$ cat src/rtl/pulse_stretcher_pkg.sv
// pulse_stretcher_pkg: FSM state encoding and timer width helper for pulse_stretcher.
package pulse_stretcher_pkg;

    typedef enum logic [1:0] {S_IDLE, S_HIGH, S_GAP} state_t;

    function automatic int cnt_width(input int high_width, input int low_width);
        return $clog2(high_width > low_width ? high_width : low_width) + 1;
    endfunction

endpackage

$ cat src/rtl/sat_updown_counter.sv
// sat_updown_counter: saturating queue counter with flush and a drop strobe at saturation.
module sat_updown_counter #(
    parameter int MAX = 15
) (
    input  logic                       clk,
    input  logic                       rst_n,
    input  logic                       inc,
    input  logic                       dec,
    input  logic                       clr,
    output logic [$clog2(MAX+1)-1:0]   count,
    output logic                       overflow
);
    localparam int W = $clog2(MAX + 1);
    localparam logic [W-1:0] TOP = W'(MAX);

    logic full;
    assign full = count == TOP;
    // a simultaneous dequeue makes room, so only a lone increment at the top is dropped
    assign overflow = inc & ~dec & ~clr & full;

    always_ff @(posedge clk or negedge rst_n) begin
        if (!rst_n)
            count <= '0;
        else if (clr)
            count <= '0;
        else if (inc & ~dec & ~full)
            count <= count + 1'b1;
        else if (dec & ~inc & (count != '0))
            count <= count - 1'b1;
    end

endmodule

$ cat src/rtl/pulse_stretcher.sv
// pulse_stretcher: stretches event strobes into HIGH_WIDTH pulses with LOW_WIDTH gaps,
// replaying events that arrive while a pulse or gap is in flight.
module pulse_stretcher
    import pulse_stretcher_pkg::*;
#(
    parameter int HIGH_WIDTH  = 1024,
    parameter int LOW_WIDTH   = 1024,
    parameter int MAX_PENDING = 15
) (
    input  logic                               clk,
    input  logic                               i_reset_n,
    input  logic                               i_event,
    input  logic                               i_clear,
    output logic                               o_out,
    output logic                               o_busy,
    output logic [$clog2(MAX_PENDING+1)-1:0]   o_pending,
    output logic                               o_overflow
);
    localparam int CW = cnt_width(HIGH_WIDTH, LOW_WIDTH);
    localparam logic [CW-1:0] HIGH_LAST = CW'(HIGH_WIDTH - 1);
    localparam logic [CW-1:0] LOW_LAST  = CW'(LOW_WIDTH - 1);

    state_t          state, state_nxt;
    logic [CW-1:0]   cnt;
    logic            ev, has_pending, high_done, gap_done, inc, dec;

    // a flush suppresses both the new event and any replay in the same cycle
    assign ev          = i_event & ~i_clear;
    assign has_pending = (o_pending != '0) & ~i_clear;
    assign high_done   = (state == S_HIGH) && (cnt == HIGH_LAST);
    assign gap_done    = (state == S_GAP) && (cnt == LOW_LAST);
    assign inc         = ev & ((state == S_HIGH) | ((state == S_GAP) & (~gap_done | has_pending)));
    assign dec         = gap_done & has_pending;
    assign o_busy      = state != S_IDLE;

    always_comb begin
        state_nxt = state;
        case (state)
            S_IDLE:  state_nxt = ev ? S_HIGH : S_IDLE;
            S_HIGH:  state_nxt = high_done ? S_GAP : S_HIGH;
            S_GAP:   state_nxt = gap_done ? ((has_pending | ev) ? S_HIGH : S_IDLE) : S_GAP;
            default: state_nxt = S_IDLE;
        endcase
    end

    always_ff @(posedge clk or negedge i_reset_n) begin
        if (!i_reset_n) begin
            state <= S_IDLE;
            cnt   <= '0;
            o_out <= 1'b0;
        end else begin
            state <= state_nxt;
            cnt   <= (state_nxt != state || state_nxt == S_IDLE) ? '0 : cnt + 1'b1;
            o_out <= state_nxt == S_HIGH;
        end
    end

    sat_updown_counter #(.MAX(MAX_PENDING)) u_pending (
        .clk      (clk),
        .rst_n    (i_reset_n),
        .inc      (inc),
        .dec      (dec),
        .clr      (i_clear),
        .count    (o_pending),
        .overflow (o_overflow)
    );

endmodule

$ cat config.mk
export PLATFORM = ihp-sg13g2
export DESIGN_NAME = pulse_stretcher
export DESIGN_NICKNAME = d
export VERILOG_FILES = /design/src/rtl/pulse_stretcher_pkg.sv /design/src/rtl/sat_updown_counter.sv /design/src/rtl/pulse_stretcher.sv
export SDC_FILE = /design/constraint.sdc
export NUM_CORES = 1
export LEC_CHECK = 0
export BUFFER_PORTS_ARGS = -buffer_cell sg13g2_buf_2
export CAP_MARGIN = 20
export CORE_AREA = 20 20 83 86
export DETAILED_ROUTE_END_ITERATION = 10
export DIE_AREA = 0 0 103 106
export HOLD_SLACK_MARGIN = 0.15
export SYNTH_ARGS = -nofsm -noshare
export SYNTH_HDL_FRONTEND = slang
export SYNTH_SLANG_ARGS = --single-unit
$ cat constraint.sdc
create_clock -name clk -period 1.75 [get_ports clk]
set_clock_uncertainty 0.2 [all_clocks]
set_input_delay 0.35 -clock clk [delete_from_list [all_inputs] [get_ports clk]]
set_output_delay 0.35 -clock clk [all_outputs]
set_load 0.01 [all_outputs]
==> reports/metrics.csv <==
stage;metric;value;unit
outcome;outcome;completed;
pwr;sequential share of power;68.9;%
pwr;power per cell area;458;mW/mm^2
setup_path;crit path max fanout;4;
placement;Final HPWL DP;2070;um
min_path;Hold Crit Class;reg2reg;
setup_path;slowest stage cell, crit path;dfrbpq_1;
floorplan;core area;0.00377;sq mm
routing;DRT Pass-1 Iters;4;
routing;Metal2 WL;1460;um
sta;RSZ-0062 raised after global routing;false;
synth;sequential element share of the synthesized area;48.2;%
synth;post-synth top area cell;dfrbpq_1;
final_layout;fin cells;138;
global_routing;GRT overflow;0;
synth;top_reg_cell synth;dfrbpq_1;
global_routing;vias in the first global route;799;
setup_path;crit path to;o_overflow;
pwr;leak pwr;116;nW
sta;max frequency;613;MHz
sta;period utilization;93.3;%
sta;Worst Setup Slack, final;118;ps
setup_path;R2R Setup Slk;240;ps
floorplan;num ports;11;
sta;Final setup viols;0;
routing;via count;805;
sta;Max-Slew Margin vs Limit;88.3;%
routing;Final ANT Viol Nets;0;
routing;Post-Route WL;2760;um
sta;Fin. Hold Viols;0;
setup_path;slowest cell delay on critical path;220;ps
cts;clock slew at reported path FFs;50;ps
final_layout;fin util;53.1;%
setup_path;r2r worst-path depth;6;
placement;area of placed instances;0.00186;sq mm
sta;Slew @ Worst Pin;294;ps
synth;Yosys warning count;1;
synth;synth cell count leaders;nor2_1 (18), dfrbpq_1 (17), inv_1 (10);
synth;Syn Inst Count;109;
cts;CTS tree;done;
routing;Vias/cell;5.83;
cts;CTS Sinks;17;
pwr;combinational share of power;15.0;%
synth;top-count cell post-synth;nor2_1;
routing;Iter 0 DRT Violations;80;
setup_path;WP buf/inv;1;
final_layout;Nets;141;
synth;Yosys cell types;24;
global_routing;Tot GR Track Use;3.95;%
cts;root buffer cell;buf_2;
setup_path;CP Cell Sequence;nand4_1 -> nor4_2 -> a21o_1 -> nor2_2 -> buf_2;
placement;DP Worst Slack;275;ps
pwr;clock power share;16.1;%
setup_path;Req. time, crit path;1200;ps
setup_path;kind of critical path;reg2out;
setup_path;Worst path depth;5;
final_layout;Area Overhead vs Synth;15.9;%
global_routing;largest net degree at the start of global routing;9;
setup_path;Worst Setup SP;cnt[1];
placement;Placed Cells;124;
global_routing;initial antenna violation count;0;
routing;routed wl Metal3;1280;um
final_layout;# diodes;0;
setup_path;reg2reg start;cnt[1];
pwr;Sw Pwr;0.186;mW
sta;worst hold margin;148;ps
sta;max-fanout violation count;0;
floorplan;Core Rows;16;
routing;DRC Markers;0;
pwr;internal power;0.732;mW
sta;post-layout min period;1630;ps
job;max-cap violation count;0;
setup_path;WP data arrival;1080;ps
routing;Wirelength per Cell;20.0;um
final_layout;Final Cell Area;0.00200;sq mm
pwr;Sw Share;20.2;%
cts;Clk Latency, worst-skew pair;190;ps
sta;Setup TNS;0;ps
synth;syn_area_per_cell;15.9;sq um
synth;Mapped Nets;113;
cts;CTS Buf Count;5;
floorplan;die height;106;um
floorplan;Die X;103;um
min_path;Hold Path Stages;2;
pwr;Tot Pwr;0.918;mW
final_layout;share of cells above drive strength 1;17.4;%
setup_path;CP startpoint kind;flop;
synth;Synth Cell Area;0.00173;sq mm
placement;Final Wtd Congestion;0.507;
setup_path;CP endpoint kind;primary output;
synth;synth top area cells;dfrbpq_1 (48%), nor2_1 (7.6%), xnor2_1 (5.0%), xor2_1 (3.4%), inv_1 (3.1%);
placement;Port Buffers;10;
routing;Metal4 wire len;18;um
global_routing;first-pass GRT wire length;4650;um
floorplan;tap cells;0;
synth;synthesized flop and latch total;17;
cts;clock buffer depth;2;
floorplan;die area;0.0109;sq mm
pwr;maximum vdd drop;2.34;mV
cts;CTS H-tree lvls;2;
setup_path;r2r endpoint;u_pending.count[1];
setup_path;delay-heaviest family, CP;simple AND/OR/NAND/NOR gates;
synth;area fraction of the dominant cell type after synthesis;48.2;%
sta;fin. max-slew vios;0;
floorplan;Initial Util;45.8;%
cell usage in the layout (no fill, tap or decap), drive strengths merged, types with 5 or more instances in the layout:
master   n
a21oi    5
xnor2    6
dfrbpq  17
nand2    7
o21ai    5
nor3     5
nand3    5
inv     13
buf     23
and2     5
nand2b   5
nor2    18
flip-flops by register name, summed over array words and instances (netlist names):
register,cells
cnt,11
u_pending.count,4
state,1
o_out,1
timing repair:
item / in CTS / in global routing
setup endpoints to repair: 0 / 1
hold buffers: 4 / 1
setup buffers: 0 / 2
hold endpoints to repair: 4 / 1
gates resized for setup: 0 / 3
layer usage:
layer / track usage [%] / share of wire [%] / vias to the layer above
Metal5: 0 / 0 / -
Metal4: 0 / 0.65 / 0
Metal3: 6.55 / 46 / 4
Metal2: 9.70 / 53 / 363
Metal1: - / - / 438
layout make-up:
type                            count  area, sq um
Timing Repair Buffer               22          214
Multi-Input combinational cell     81          840
Inverter                           10         56.2
Sequential cell                    17          833
Clock buffer                        5         45.4
Fill cell                         232         1770
Clock inverter                      3         16.3
worst min path at each step:
| stage | startpoint | to | slack [ps] |
|---|---|---|---|
| global placement | cnt[0] | cnt[0] | 100 |
| CTS | cnt[5] | cnt[5] | 150 |
| floorplan | cnt[10] | cnt[10] | 80 |
| global route | cnt[1] | cnt[1] | 170 |
| finish | cnt[3] | cnt[3] | 150 |
| detailed placement | cnt[10] | cnt[10] | 100 |
cell families (layout without fill, tap and decap cells):
| family | Yosys count | in the layout | synth area share (%) |
|---|---|---|---|
| xor gates and xnor gates | 10 | 10 | 8.40 |
| muxes | 2 | 2 | 2.10 |
| and+or+nand+nor | 53 | 53 | 27.7 |
| buffers and inverters | 11 | 40 | 3.57 |
| DFF | 17 | 17 | 48.2 |
| AOI/OAI and AO/OA | 16 | 16 | 10.1 |
power groups by stage:
| stage | logic [mW] | registers (mW) | clock network, mW |
|---|---|---|---|
| after floorplan | 0.0869 | 0.637 | 0 |
| after global placement | 0.121 | 0.639 | 0 |
| after detailed placement | 0.122 | 0.642 | 0 |
| after CTS | 0.136 | 0.633 | 0.153 |
| after global routing | 0.154 | 0.637 | 0.171 |
| final | 0.138 | 0.632 | 0.148 |
worst reg2reg max path, stage by stage (launching register included):
cell and delay [ps]:
dfrbpq_1 220, nand4_1 210, buf_1 130, nor4_2 230, and2_2 200, mux2_1 110, a21o_1 100
Power figures use the tool's default switching activity.
